## src/rtl/sdram_burst_write_if.sv

```systemverilog
// Arbiter handshake, write-FIFO pop and SDRAM command/address/data signals of the burst writer.
interface sdram_burst_write_if;
    localparam int unsigned CMD_W  = 4;
    localparam int unsigned ADDR_W = 13;
    localparam int unsigned BA_W   = 2;
    localparam int unsigned DQ_W   = 16;
    localparam int unsigned BYTE_W = 8;

    logic              wr_trig;
    logic              wr_en;
    logic              ref_req;
    logic              wr_req;
    logic              flag_wr_end;
    logic [CMD_W-1:0]  wr_cmd;
    logic [ADDR_W-1:0] wr_addr;
    logic [BA_W-1:0]   bank_addr;
    logic [DQ_W-1:0]   wr_data;
    logic              wr_dq_oe;
    logic              wfifo_rd_en;
    logic [BYTE_W-1:0] wfifo_rd_data;

    modport master (
        input  wr_trig, wr_en, ref_req, wfifo_rd_data,
        output wr_req, flag_wr_end, wr_cmd, wr_addr, bank_addr, wr_data, wr_dq_oe, wfifo_rd_en
    );

    modport slave (
        output wr_trig, wr_en, ref_req, wfifo_rd_data,
        input  wr_req, flag_wr_end, wr_cmd, wr_addr, bank_addr, wr_data, wr_dq_oe, wfifo_rd_en
    );
endinterface

```

## src/rtl/sdram_burst_write.sv

```systemverilog
// SDRAM burst-4 writer: fills bank 0 rows 0..LAST_ROW from a show-ahead byte FIFO,
// yielding the bus to refresh between bursts and precharging at every row end.
module sdram_burst_write #(
    parameter logic [12:0] LAST_ROW = 13'd0
) (
    input  logic                 sclk,
    input  logic                 s_rst,
    sdram_burst_write_if.master  bus
);
    localparam int unsigned ROW_W  = 13;
    localparam int unsigned COL_W  = 7;
    localparam int unsigned CNT_W  = 2;
    localparam int unsigned CMD_W  = 4;
    localparam int unsigned DQ_W   = 16;

    localparam logic [CMD_W-1:0] CMD_NOP   = 4'b0111;
    localparam logic [CMD_W-1:0] CMD_ACT   = 4'b0011;
    localparam logic [CMD_W-1:0] CMD_WRITE = 4'b0100;
    localparam logic [CMD_W-1:0] CMD_PRE   = 4'b0010;

    localparam logic [ROW_W-1:0] PRE_ALL_ADDR = 13'h0400;
    localparam logic [CNT_W-1:0] CNT_FIRST    = 2'd0;
    localparam logic [CNT_W-1:0] CNT_LAST     = 2'd3;
    localparam logic [COL_W-1:0] COL_LAST     = 7'd127;

    typedef enum logic [4:0] {
        IDLE = 5'b00001,
        REQ  = 5'b00010,
        ACT  = 5'b00100,
        WR   = 5'b01000,
        PRE  = 5'b10000
    } state_e;

    state_e            state_q, state_d;
    logic [CNT_W-1:0]  act_cnt_q, act_cnt_d;
    logic [CNT_W-1:0]  burst_cnt_q, burst_cnt_d;
    logic [CNT_W-1:0]  break_cnt_q, break_cnt_d;
    logic [COL_W-1:0]  col_cnt_q, col_cnt_d;
    logic [ROW_W-1:0]  row_addr_q, row_addr_d;
    logic              done_q, done_d;
    logic              ref_brk_q, ref_brk_d;
    logic [CMD_W-1:0]  cmd_q, cmd_d;
    logic [ROW_W-1:0]  addr_q, addr_d;
    logic [DQ_W-1:0]   data_q, data_d;
    logic              dq_oe_q, dq_oe_d;
    logic              flag_q, flag_d;

    // Next-state, counters and next registered bus values; the 2-bit phase counters wrap to 0 on exit.
    always_comb begin
        state_d     = state_q;
        act_cnt_d   = act_cnt_q;
        burst_cnt_d = burst_cnt_q;
        break_cnt_d = break_cnt_q;
        col_cnt_d   = col_cnt_q;
        row_addr_d  = row_addr_q;
        done_d      = done_q;
        ref_brk_d   = ref_brk_q;
        cmd_d       = CMD_NOP;
        addr_d      = addr_q;
        data_d      = {8'h00, bus.wfifo_rd_data};
        dq_oe_d     = 1'b0;
        flag_d      = 1'b0;

        unique case (state_q)
            IDLE: begin
                if (bus.wr_trig) begin
                    state_d    = REQ;
                    row_addr_d = '0;
                    col_cnt_d  = '0;
                    done_d     = 1'b0;
                    ref_brk_d  = 1'b0;
                end
            end
            REQ: begin
                if (bus.wr_en) begin
                    state_d = ACT;
                end
            end
            ACT: begin
                act_cnt_d = act_cnt_q + CNT_W'(1);
                if (act_cnt_q == CNT_FIRST) begin
                    cmd_d  = CMD_ACT;
                    addr_d = row_addr_q;
                end
                if (act_cnt_q == CNT_LAST) begin
                    state_d = WR;
                end
            end
            WR: begin
                dq_oe_d     = 1'b1;
                burst_cnt_d = burst_cnt_q + CNT_W'(1);
                if (burst_cnt_q == CNT_FIRST) begin
                    cmd_d  = CMD_WRITE;
                    addr_d = {4'b0000, col_cnt_q, 2'b00};
                end
                // Burst end: a started burst always completes before any break is taken.
                if (burst_cnt_q == CNT_LAST) begin
                    col_cnt_d = col_cnt_q + COL_W'(1);
                    if (col_cnt_q == COL_LAST) begin
                        row_addr_d = row_addr_q + ROW_W'(1);
                    end
                    if ((row_addr_q == LAST_ROW) && (col_cnt_q == COL_LAST)) begin
                        done_d  = 1'b1;
                        state_d = PRE;
                    end else if (bus.ref_req) begin
                        ref_brk_d = 1'b1;
                        state_d   = PRE;
                    end else if (col_cnt_q == COL_LAST) begin
                        state_d = PRE;
                    end
                end
            end
            PRE: begin
                break_cnt_d = break_cnt_q + CNT_W'(1);
                if (break_cnt_q == CNT_FIRST) begin
                    cmd_d  = CMD_PRE;
                    addr_d = PRE_ALL_ADDR;
                end
                if (break_cnt_q == CNT_LAST) begin
                    if (done_q) begin
                        state_d = IDLE;
                        flag_d  = 1'b1;
                    end else if (ref_brk_q) begin
                        state_d   = REQ;
                        ref_brk_d = 1'b0;
                        flag_d    = 1'b1;
                    end else begin
                        state_d = ACT;
                    end
                end
            end
            default: begin
                state_d = IDLE;
            end
        endcase
    end

    always_ff @(posedge sclk) begin
        if (s_rst) begin
            state_q     <= IDLE;
            act_cnt_q   <= '0;
            burst_cnt_q <= '0;
            break_cnt_q <= '0;
            col_cnt_q   <= '0;
            row_addr_q  <= '0;
            done_q      <= 1'b0;
            ref_brk_q   <= 1'b0;
            cmd_q       <= CMD_NOP;
            addr_q      <= '0;
            data_q      <= '0;
            dq_oe_q     <= 1'b0;
            flag_q      <= 1'b0;
        end else begin
            state_q     <= state_d;
            act_cnt_q   <= act_cnt_d;
            burst_cnt_q <= burst_cnt_d;
            break_cnt_q <= break_cnt_d;
            col_cnt_q   <= col_cnt_d;
            row_addr_q  <= row_addr_d;
            done_q      <= done_d;
            ref_brk_q   <= ref_brk_d;
            cmd_q       <= cmd_d;
            addr_q      <= addr_d;
            data_q      <= data_d;
            dq_oe_q     <= dq_oe_d;
            flag_q      <= flag_d;
        end
    end

    assign bus.wr_req      = (state_q == REQ);
    assign bus.wfifo_rd_en = (state_q == WR);
    assign bus.flag_wr_end = flag_q;
    assign bus.wr_cmd      = cmd_q;
    assign bus.wr_addr     = addr_q;
    assign bus.bank_addr   = 2'b00;
    assign bus.wr_data     = data_q;
    assign bus.wr_dq_oe    = dq_oe_q;
endmodule

```

## src/flat_wrapper.sv

```systemverilog
// flat-port wrapper written by rule: the top's interface ports become plain ports
module sdram_burst_write_flat 
#(
    parameter logic [12:0] LAST_ROW = 13'd0
)
  (sclk, s_rst, bus_wr_trig, bus_wr_en, bus_ref_req, bus_wfifo_rd_data, bus_wr_req, bus_flag_wr_end, bus_wr_cmd, bus_wr_addr, bus_bank_addr, bus_wr_data, bus_wr_dq_oe, bus_wfifo_rd_en);
  sdram_burst_write_if bus_i ();
  input  logic sclk;
  input  logic s_rst;
  input wire logic [$bits(bus_i.wr_trig)-1:0] bus_wr_trig;
  input wire logic [$bits(bus_i.wr_en)-1:0] bus_wr_en;
  input wire logic [$bits(bus_i.ref_req)-1:0] bus_ref_req;
  input wire logic [$bits(bus_i.wfifo_rd_data)-1:0] bus_wfifo_rd_data;
  output wire logic [$bits(bus_i.wr_req)-1:0] bus_wr_req;
  output wire logic [$bits(bus_i.flag_wr_end)-1:0] bus_flag_wr_end;
  output wire logic [$bits(bus_i.wr_cmd)-1:0] bus_wr_cmd;
  output wire logic [$bits(bus_i.wr_addr)-1:0] bus_wr_addr;
  output wire logic [$bits(bus_i.bank_addr)-1:0] bus_bank_addr;
  output wire logic [$bits(bus_i.wr_data)-1:0] bus_wr_data;
  output wire logic [$bits(bus_i.wr_dq_oe)-1:0] bus_wr_dq_oe;
  output wire logic [$bits(bus_i.wfifo_rd_en)-1:0] bus_wfifo_rd_en;
  assign bus_i.wr_trig = bus_wr_trig;
  assign bus_i.wr_en = bus_wr_en;
  assign bus_i.ref_req = bus_ref_req;
  assign bus_i.wfifo_rd_data = bus_wfifo_rd_data;
  assign bus_wr_req = bus_i.wr_req;
  assign bus_flag_wr_end = bus_i.flag_wr_end;
  assign bus_wr_cmd = bus_i.wr_cmd;
  assign bus_wr_addr = bus_i.wr_addr;
  assign bus_bank_addr = bus_i.bank_addr;
  assign bus_wr_data = bus_i.wr_data;
  assign bus_wr_dq_oe = bus_i.wr_dq_oe;
  assign bus_wfifo_rd_en = bus_i.wfifo_rd_en;
  sdram_burst_write #(.LAST_ROW(LAST_ROW)) u_core (.sclk(sclk), .s_rst(s_rst), .bus(bus_i));
endmodule
```

## config.mk

```make
export PLATFORM = asap7
export DESIGN_NAME = sdram_burst_write_flat
export DESIGN_NICKNAME = d
export VERILOG_FILES = /design/src/rtl/sdram_burst_write_if.sv /design/src/rtl/sdram_burst_write.sv /design/src/flat_wrapper.sv
export SDC_FILE = /design/constraint.sdc
export NUM_CORES = 1
export LEC_CHECK = 0
export BUFFER_PORTS_ARGS = -buffer_cell BUFx2_ASAP7_75t_R
export CORE_ASPECT_RATIO = 0.7
export CORE_UTILIZATION = 50
export CORNER = TC
export DETAILED_ROUTE_END_ITERATION = 8
export PLACE_DENSITY = 0.77
export SYNTH_ARGS = -nofsm -noshare
export SYNTH_HDL_FRONTEND = slang
export SYNTH_SLANG_ARGS = --single-unit
```

## constraint.sdc

```tcl
# times in ps, capacitances in fF
create_clock -name sclk -period 330 [get_ports sclk]
set_clock_uncertainty 15 [all_clocks]
set_input_delay 16.5 -clock sclk [delete_from_list [all_inputs] [get_ports sclk]]
set_output_delay 16.5 -clock sclk [all_outputs]
set_load 0.5 [all_outputs]
```

# After elaboration in Yosys (flattened, before gate mapping)
# Index checks and enable logic that the tools add are counted.
# classes
add_sub_neg	5
n_mul	0
div_mod_pow	0
n_lt_le_gt_ge	0
eq_ne	23
shifts	0
n_mux	39
bitwise_logic	2
reduce_logical	15
# ops
op	count
$mux 13	6
$mux 5	9
$pmux 13 s3	1
$pmux 13 s2	1
$pmux 5 s5	1
$ne 2x1->1 const B	8
$mux 7	2
$pmux 7 s2	1
$add 13x1->13 const B	1
$logic_not 13->1	1
$pmux 4 s3	1
$reduce_and 4->1	3
$mux 1	11
$ne 2x2->1 const B	5
$mux 3	3
$add 7x1->7 const B	1
$eq 7x7->1 const B	1
$reduce_and 7->1	1
$add 2x1->2 const B	3
$eq 2x2->1 const B	3
$logic_not 2->1	3
$reduce_and 6->1	1
$reduce_bool 3->1	2
$eq 5x1->1 const B	1
13 further kinds	14
# totals
reg_bits	68
latch_bits	0
ram_bits	0
romBits	0
input_bits	13
elab_cells	98
mem_count	0

# Logic depth before layout (Yosys ltp)
# Gate-level depths: netlist of the first run.
# depth
ltp_word	6
depth_mapped	7
ltp_nobuf	6

# Worst setup path before layout of the first run
# OpenSTA, ideal clock, no wires.
# synth_timing
path_kind	flip-flop to flip-flop
from	register u_core.state_q[3]
to	register u_core.act_cnt_q[1]
setup_ps	20.2
arrival_ps	273.8
slack_ps	21.0
path_stages_with_launch	7
path_cell_list	DFFHQNx1 BUFx6f AND4x1 AND3x1 AOI221x1 NAND3x2 OA211x2
# synth_via
elab_chain_cells	1
# synth_rtl
item	line	source
start: declaration	sdram_burst_write.sv:34	state_e state_q, state_d;
start signal: assignment	sdram_burst_write.sv:154	state_q <= state_d;
$eq 5x3->1	sdram_burst_write.sv:64	unique case (state_q)
end signal: assignment	sdram_burst_write.sv:155	act_cnt_q <= act_cnt_d;
end: declaration	sdram_burst_write.sv:35	logic [CNT_W-1:0] act_cnt_q, act_cnt_d;
# No other way between the ends.
# A chain may end at the register's enable or synchronous reset.

# Worst setup path in the final report of the first run
# layout_timing
from	register u_core.state_q[3]
to	register u_core.state_q[1]
# layout_via
elab_chain_cells	3
word_cells_on_any_way	13
classes_between	eq/ne: 11; mux: 1; reduce/logical: 1
# layout_rtl
item	line
$eq 5x4->1 (tied with other cells)	sdram_burst_write.sv:64
$ne 4x2->1 (no line) (tied with other cells)	n/a
$reduce_and 6->1 (no line)	n/a
# Parallel ways exist; a longest one is shown, timed or not.

==> results.py, run 1 <==
metrics = {
    "yosys": {
        "synthTopCellsByCount": "DFFHQNx1 (59), INVx1 (57), AND2x2 (24)",
        "synthMostInstantiatedCell": "DFFHQNx1",
        "synth_area_leader_cell": "DFFHQNx1",
        "yosysUniqueCellTypes": 38,
        "netlist_area_um2": 45.53,
        "leading_register_cell_type_out_of_synthesis": "DFFHQNx1",
        "synthCells": 365,
        "yosys_register_bits": 59,
        "synth_async_sr_flop_share": 0,
        "yosys-top-cells-area": "DFFHQNx1 (38%), INVx1 (5.5%), AND2x2 (4.6%), BUFx2 (3.7%), AO21x1 (3.5%)",
        "synth.yosys.warnings": 1,
        "syn_area_per_cell_um2": 0.1247,
        "post-synth-top-area-fraction": 0.3778,
        "synth_sequential_area_ratio": 0.3778,
    },
    "power_and_ir_drop": {
        "power_density_nw_per_um2": 13240,
        "vdd_drop_max_v": 0.003333,
        "clkPwrFrac": 0.321,
        "comb_power_share": 0.328,
        "power_leakage_nw": 53.13,
        "p_int_mw": 0.5070,
        "power.net_switching_mw": 0.2169,
        "seq_power_share": 0.351,
        "swShare": 0.2996,
    },
    "timing": {
        "final_min_period_over_clock_period": 0.9668,
        "max_clock_freq_mhz": 3134,
        "slew_headroom": 0.7521,
        "tightest_slew_ps": 79.33,
        "final-max-slew-violation-count": 0,
        "rsz0062_at_grt": "no",
        "period_needed_ps": 319.0,
        "report.final.setup_viol": 0,
        "hold_viol_final": 0,
        "fin_tns_setup_ps": 0,
    },
    "finish": {
        "drive_above_1_share": 0.3960,
        "insertedDiodeCount": 0,
        "fill_cells": 455,
        "final_nets": 461,
        "final_design_instance_area_without_fill_um2": 54.69,
        "syn2layout_area_growth_pct": 20.11,
    },
    "clocking": {
        "cts_htree_levels": 3,
        "ctsLongestPathBuffers": 2,
        "cts_post_setup_buffers_inserted": 0,
        "clock_sink_count": 59,
        "clock_root_cell": "BUFx4",
        "worst_setup_hold_path_clk_slew_ps": 22,
        "worst_skew_late_latency_ps": 62,
        "cts_tree": "done",
        "numCtsBuffers": 9,
    },
    "flow_run": {
        "maxCapViolCount": 0,
    },
    "detailed_routing": {
        "wirelength_um": 947,
        "post_drt_via_cell_ratio": 6.792,
        "drt.antenna.violating_nets": 0,
        "pre_antenna_drt_iters": 5,
        "drt-wirelength-per-cell_um": 1.857,
        "drt_drc_violations_left": 0,
        "detailedRoute.firstIterationViolations": 73,
        "route.vias.total": 3464,
    },
    "setup_path": {
        "cpPeakStageDelay_ps": 82,
        "critPathLaunchType": "flip-flop",
        "critical_path.endpoint_type": "flip-flop",
        "crit_chain": "BUFx3 -> OR3x2 -> INVx3 -> AOI221x1 -> NAND3x2 -> BUFx3 -> AOI211x1",
        "critical_path_arrival_ps": 359,
        "rr_worst_depth": 7,
        "worst-endpoint-required_ps": 370,
        "critical_path_class": "reg2reg",
        "cp_slowest_cell": "DFFHQNx2",
        "crit_fanout": 8,
        "critical_path.most_common_cell": "BUFx3",
    },
    "hold_path": {
        "hold-path-cell-count": 6,
        "hold_class": "in2reg",
    },
    "global_route": {
        "grt_pass1_wl_um": 1512,
        "globalRouteTotalUtil": 0.08932,
        "globalRouteOverflowTotal": 0,
        "first_global_vias": 3219,
        "grt_start_max_net_pins": 29,
    },
    "floorplanning": {
        "die_height_um": 9.983,
        "num_io_pins": 52,
        "initial_core_util": 0.5128,
        "die_area_um2": 133.8,
        "fp.coreArea_um2": 88.79,
        "dieWidth_um": 13.41,
        "standard_cell_rows": 29,
    },
    "placed_design": {
        "weighted_congestion_reported_at_the_end_of_routability_driven_placement": 0.6022,
        "dpl.hpwl_um": 716.1,
        "port_buffers": 40,
        "placed_area_um2": 50.18,
    },
    "outcome": {
        "run_status": "finished, final reports clean",
    },
}
-- logic make-up (layout without fill, tap and decap cells) --
| logic type | Yosys count | after routing | synth area share |
|---|---|---|---|
| AO/OA/AOI/OAI | 79 | 79 | 0.2107 |
| XOR/XNOR | 5 | 5 | 0.01761 |
| buffers and inverters | 89 | 166 | 0.1143 |
| flip-flops | 59 | 59 | 0.3778 |
| other | 1 | 11 | 0.0009606 |
| AND/OR/NAND/NOR | 132 | 132 | 0.2786 |
-- stage by stage --
stage / total power [mW] / setup WS (ps) / util / hold WS [ps] / cells
finish: 0.7240 / 10.97 / 0.6159 / 2.917 / 510
floorplan: 0.4564 / 21.04 / - / 7.546 / 375
global route: 0.7455 / 2.161 / 0.6159 / 4.630 / 510
global placement: 0.4907 / 23.02 / 0.5652 / 24.26 / 468
CTS: 0.7236 / 9.505 / 0.6158 / 1.366 / 510
detailed placement: 0.4929 / 14.83 / 0.5652 / 24.19 / 468
-- sequential cells by signal (all words and copies together) (netlist names) --
name / cells
u_core.bus.wr_dq_oe: 1
u_core.bus.wr_cmd: 3
u_core.col_cnt_q: 7
u_core.ref_brk_q: 1
u_core.burst_cnt_q: 2
u_core.act_cnt_q: 2
u_core.bus.flag_wr_end: 1
u_core.done_q: 1
u_core.break_cnt_q: 2
u_core.bus.wr_addr: 13
u_core.state_q: 5
u_core.row_addr_q: 13
u_core.bus.wr_data: 8
-- area by class of cell --
type / count / area [um^2] / area share
well taps: 58 / 1.691 / 0.03093
flip-flops and latches: 59 / 17.22 / 0.3148
tie cells: 11 / 0.4811 / 0.008798
clock buffers: 15 / 2.522 / 0.04612
repair buffers: 92 / 7.071 / 0.1293
inverters: 59 / 2.624 / 0.04799
multi-input cells: 216 / 23.08 / 0.4220
-- power groups by stage --
stage                     Clock [mW]  Sequential (mW)  Combinational (mW)
after floorplan                    0            0.261               0.195
final                          0.232            0.254               0.237
after global placement             0            0.263               0.228
after CTS                      0.234            0.254               0.235
after detailed placement           0            0.263               0.230
after global routing           0.242            0.255               0.249
-- worst max-delay path, delay by kind of cell, from the launching register on --
kind / cells / cell delay, ps
flip-flops: 1 / 82
buffers and inverters: 3 / 77
AND/OR/NAND/NOR: 2 / 70
AO/OA/AOI/OAI: 2 / 66
-- cells in the final DEF (no fill, tap or decap), types with 2 or more instances in the layout --
| cell | netlist | routed |
|---|---|---|
| AND2x2 | 24 | 24 |
| AND3x1 | 15 | 15 |
| AND3x2 | 2 | 2 |
| AND4x1 | 12 | 12 |
| AND5x1 | 2 | 2 |
| AO21x1 | 18 | 18 |
| AO221x1 | 10 | 10 |
| AOI211x1 | 7 | 7 |
| AOI21x1 | 7 | 7 |
| BUFx10 | 0 | 3 |
| BUFx2 | 23 | 67 |
| BUFx24 | 0 | 2 |
| BUFx3 | 2 | 25 |
| BUFx4 | 0 | 9 |
| DFFHQNx1 | 59 | 58 |
| INVx1 | 57 | 57 |
| NAND2x1 | 18 | 18 |
| NAND3x2 | 2 | 2 |
| NOR2x1 | 12 | 12 |
| NOR3x1 | 2 | 2 |
| OA211x2 | 12 | 12 |
| OA21x2 | 9 | 9 |
| OAI21x1 | 11 | 11 |
| OR2x2 | 11 | 11 |
| OR3x1 | 18 | 18 |
| OR4x1 | 10 | 10 |
| TIELOx1 | 1 | 11 |
| XNOR2x2 | 2 | 2 |
| XOR2x2 | 3 | 3 |
-- per-layer routing --
| metal | GRT usage | vias up | wire length [um] |
|---|---|---|---|
| M3 | 0.1567 | 254 | 404 |
| M5 | 0.02049 | 0 | 20 |
| M4 | 0.03794 | 28 | 120 |
| M6 | 0 | 0 | 0 |
| M1 | - | 1379 | - |
| M2 | 0.2223 | 1803 | 401 |
| M7 | 0 | - | 0 |
-- final timing paths --
kind                                                           from                                   to  slack [ps]
worst min-delay path                                    bus_wr_trig       u_core.state_q[0]$_SDFFE_PP1P_           3
worst min register to register  u_core.bus.wr_addr[10]$_SDFFE_PP0P_  u_core.bus.wr_addr[10]$_SDFFE_PP0P_          45
worst max-delay path                 u_core.state_q[3]$_SDFFE_PP0P_       u_core.state_q[1]$_SDFFE_PP0P_          11
worst max register to register       u_core.state_q[3]$_SDFFE_PP0P_       u_core.state_q[1]$_SDFFE_PP0P_          11
-- what timing repair did --
action	CTS	global route
endpoints found under the setup margin	0	3
gates resized for setup	0	1
hold endpoints to repair	14	0
hold buffers	27	0
Power figures use the tool's default switching activity.
==> run 2: changes to the inputs <==
--- a/config.mk
+++ b/config.mk
@@ -6,11 +6,13 @@
 export NUM_CORES = 1
 export LEC_CHECK = 0
 export BUFFER_PORTS_ARGS = -buffer_cell BUFx2_ASAP7_75t_R
+export CAP_MARGIN = 20
 export CORE_ASPECT_RATIO = 0.7
-export CORE_UTILIZATION = 50
+export CORE_UTILIZATION = 58
 export CORNER = TC
 export DETAILED_ROUTE_END_ITERATION = 8
-export PLACE_DENSITY = 0.77
+export PLACE_DENSITY = 0.86
+export SETUP_SLACK_MARGIN = 30.0
 export SYNTH_ARGS = -nofsm -noshare
 export SYNTH_HDL_FRONTEND = slang
 export SYNTH_SLANG_ARGS = --single-unit
==> results.py, run 2 (synthesized netlist as in run 1, its figures left out) <==
metrics = {
    "floorplanning": {
        "initial_core_util": 0.5932,
        "dieWidth_um": 12.59,
        "standard_cell_rows": 27,
        "die_area_um2": 118.5,
        "num_io_pins": 52,
        "die_height_um": 9.413,
        "fp.coreArea_um2": 76.76,
    },
    "global_route": {
        "grt_start_max_net_pins": 26,
        "grt_pass1_wl_um": 1505,
        "globalRouteTotalUtil": 0.09815,
        "first_global_vias": 3204,
        "globalRouteOverflowTotal": 0,
    },
    "timing": {
        "tightest_slew_ps": 63.11,
        "slew_headroom": 0.8028,
        "period_needed_ps": 300.6,
        "rsz0062_at_grt": "yes",
        "timing.final.ws_setup_ps": 29.41,
        "report.final.setup_viol": 0,
        "hold_viol_final": 0,
        "max_clock_freq_mhz": 3327,
        "final-max-slew-violation-count": 0,
        "fin_tns_setup_ps": 0,
        "final_min_period_over_clock_period": 0.9109,
    },
    "finish": {
        "final_core_utilization": 0.7388,
        "fill_cells": 315,
        "final_common_cell": "BUFx2",
        "insertedDiodeCount": 0,
        "final_design_instance_area_without_fill_um2": 56.72,
        "leading_cell_types_in_the_layout_fill_and_taps_excluded": "BUFx2 (81), INVx1 (57), DFFHQNx1 (57)",
        "drive_above_1_share": 0.4400,
        "syn2layout_area_growth_pct": 24.56,
        "final_nets": 483,
    },
    "detailed_routing": {
        "post_drt_via_cell_ratio": 6.975,
        "drt-wirelength-per-cell_um": 1.943,
        "route.vias.total": 3690,
        "drt.antenna.violating_nets": 0,
        "detailedRoute.firstIterationViolations": 119,
        "pre_antenna_drt_iters": 4,
        "wirelength_um": 1028,
        "drt_drc_violations_left": 0,
    },
    "power_and_ir_drop": {
        "vdd_drop_max_v": 0.005552,
        "comb_power_share": 0.387,
        "power_leakage_nw": 57.09,
        "swShare": 0.3328,
        "clkPwrFrac": 0.250,
        "power_density_nw_per_um2": 12640,
        "totalPowerFinal_mw": 0.7169,
        "seq_power_share": 0.363,
        "p_int_mw": 0.4782,
        "power.net_switching_mw": 0.2386,
    },
    "setup_path": {
        "critPathLaunchType": "flip-flop",
        "critical_path.endpoint_type": "flip-flop",
        "rr_worst_depth": 9,
        "setup.reg_to_reg.worst_slack_ps": 29,
        "worst-endpoint-required_ps": 366,
        "crit_fanout": 5,
        "critical_path_arrival_ps": 336,
        "crit-reg2reg-launch": "u_core.state_q[0]$_SDFFE_PP1P_",
        "critical_path.reg2reg.endpoint": "u_core.row_addr_q[12]$_SDFFE_PP0P_",
        "critical_path_class": "reg2reg",
    },
    "clocking": {
        "worst_skew_late_latency_ps": 63,
        "ctsLongestPathBuffers": 2,
        "clock_sink_count": 59,
        "cts_htree_levels": 3,
        "worst_setup_hold_path_clk_slew_ps": 35,
        "numCtsBuffers": 9,
        "clock_root_cell": "BUFx2",
        "cts_tree": "done",
    },
    "placed_design": {
        "weighted_congestion_reported_at_the_end_of_routability_driven_placement": 0.6220,
        "port_buffers": 40,
        "preCtsSetupSlack_ps": 2.415,
        "dpl.hpwl_um": 670.2,
        "placed_area_um2": 49.63,
    },
    "hold_path": {
        "min_to": "u_core.bus.wr_data[6]$_SDFF_PP0_",
        "hold_start": "bus_wfifo_rd_data[6]",
        "hold-path-cell-count": 5,
        "hold_class": "in2reg",
    },
    "outcome": {
        "run_status": "finished, final reports clean",
    },
    "flow_run": {
        "maxCapViolCount": 0,
    },
}
[run 2: cell count changes in the layout (fill, tap and decap cells not counted), moves of 2 or more]
cell / before / now
NAND2x1: 18 / 16
BUFx6f: 0 / 9
BUFx2: 67 / 81
NAND2x2: 1 / 3
INVx5: 0 / 2
BUFx4: 9 / 0
BUFx3: 25 / 31
[run 2: repair_timing]
item | 4_1_cts | 5_1_grt
cloned | 1 | 0
hold buffers | 28 | 5
endpoints found under the setup margin | 34 | 25
gates resized for setup | 7 | 15
endpoints found under the hold margin | 17 | 5
pin swaps | 5 | 16
setup buffers | 5 | 15
[run 2: power by group through the flow]
stage	clock (mW)	combinational [mW]	sequential (mW)
global route	0.185	0.286	0.261
floorplan	0	0.195	0.261
global placement	0	0.224	0.266
CTS	0.179	0.242	0.258
finish	0.179	0.278	0.260
detailed placement	0	0.226	0.267
[run 2: metrics by stage]
stage               hold WS, ps  instances
floorplan                 7.546        375
global placement          24.22        459
detailed placement        24.24        459
CTS                      0.9694        509
global route           -0.09204        529
finish                    2.731        529
[run 2: layer usage]
layer  wire length [um]  global-route usage  part of all wire  up-vias
M3                  473              0.1707              0.46      315
M2                  389              0.2537              0.38     1914
M5                   27             0.02710             0.026        0
M6                    0                   0                 0        0
M7                    0                   0                 0        -
M1                    -                   -                 -     1428
M4                  138             0.02746              0.13       33
[run 2: worst max-delay path by stage]
| stage | slack [ps] | start | cells past startpoint | to |
|---|---|---|---|---|
| final | 29 | u_core.state_q[0]$_SDFFE_PP1P_ | 9 | u_core.row_addr_q[12]$_SDFFE_PP0P_ |
| after global routing | 25 | u_core.state_q[0]$_SDFFE_PP1P_ | 9 | u_core.state_q[1]$_SDFFE_PP0P_ |
| after floorplan | 21 | u_core.state_q[3]$_SDFFE_PP0P_ | 6 | u_core.act_cnt_q[1]$_SDFFE_PP0P_ |
| after CTS | 31 | u_core.col_cnt_q[4]$_SDFFE_PP0P_ | 6 | u_core.state_q[4]$_SDFFE_PP0P_ |
| after global placement | 11 | u_core.state_q[1]$_SDFFE_PP0P_ | 5 | u_core.bus.wr_addr[7]$_SDFFE_PP0P_ |
| after detailed placement | 2 | u_core.state_q[1]$_SDFFE_PP0P_ | 5 | u_core.bus.wr_addr[5]$_SDFFE_PP0P_ |
[run 2: cell type report]
class	instances	area (um^2)	share of cell area
Clock inverter	3	0.2770	0.004884
Sequential cell	59	17.23	0.3039
Inverter	59	2.624	0.04627
Timing Repair Buffer	113	9.390	0.1656
Tie cell	11	0.4811	0.008483
Multi-Input combinational cell	217	23.52	0.4147
Clock buffer	13	1.618	0.02853
Tap cell	54	1.575	0.02776
[run 2: worst max-delay path, cell delays in order (launching register included)]
cell and delay, ps:
DFFHQNx1 66, BUFx3 26, NAND3x2 14, OR3x2 44
INVx3 15, BUFx6f 18, NAND2x1 11, AOI21x1 27
BUFx3 26, OA31x2 25
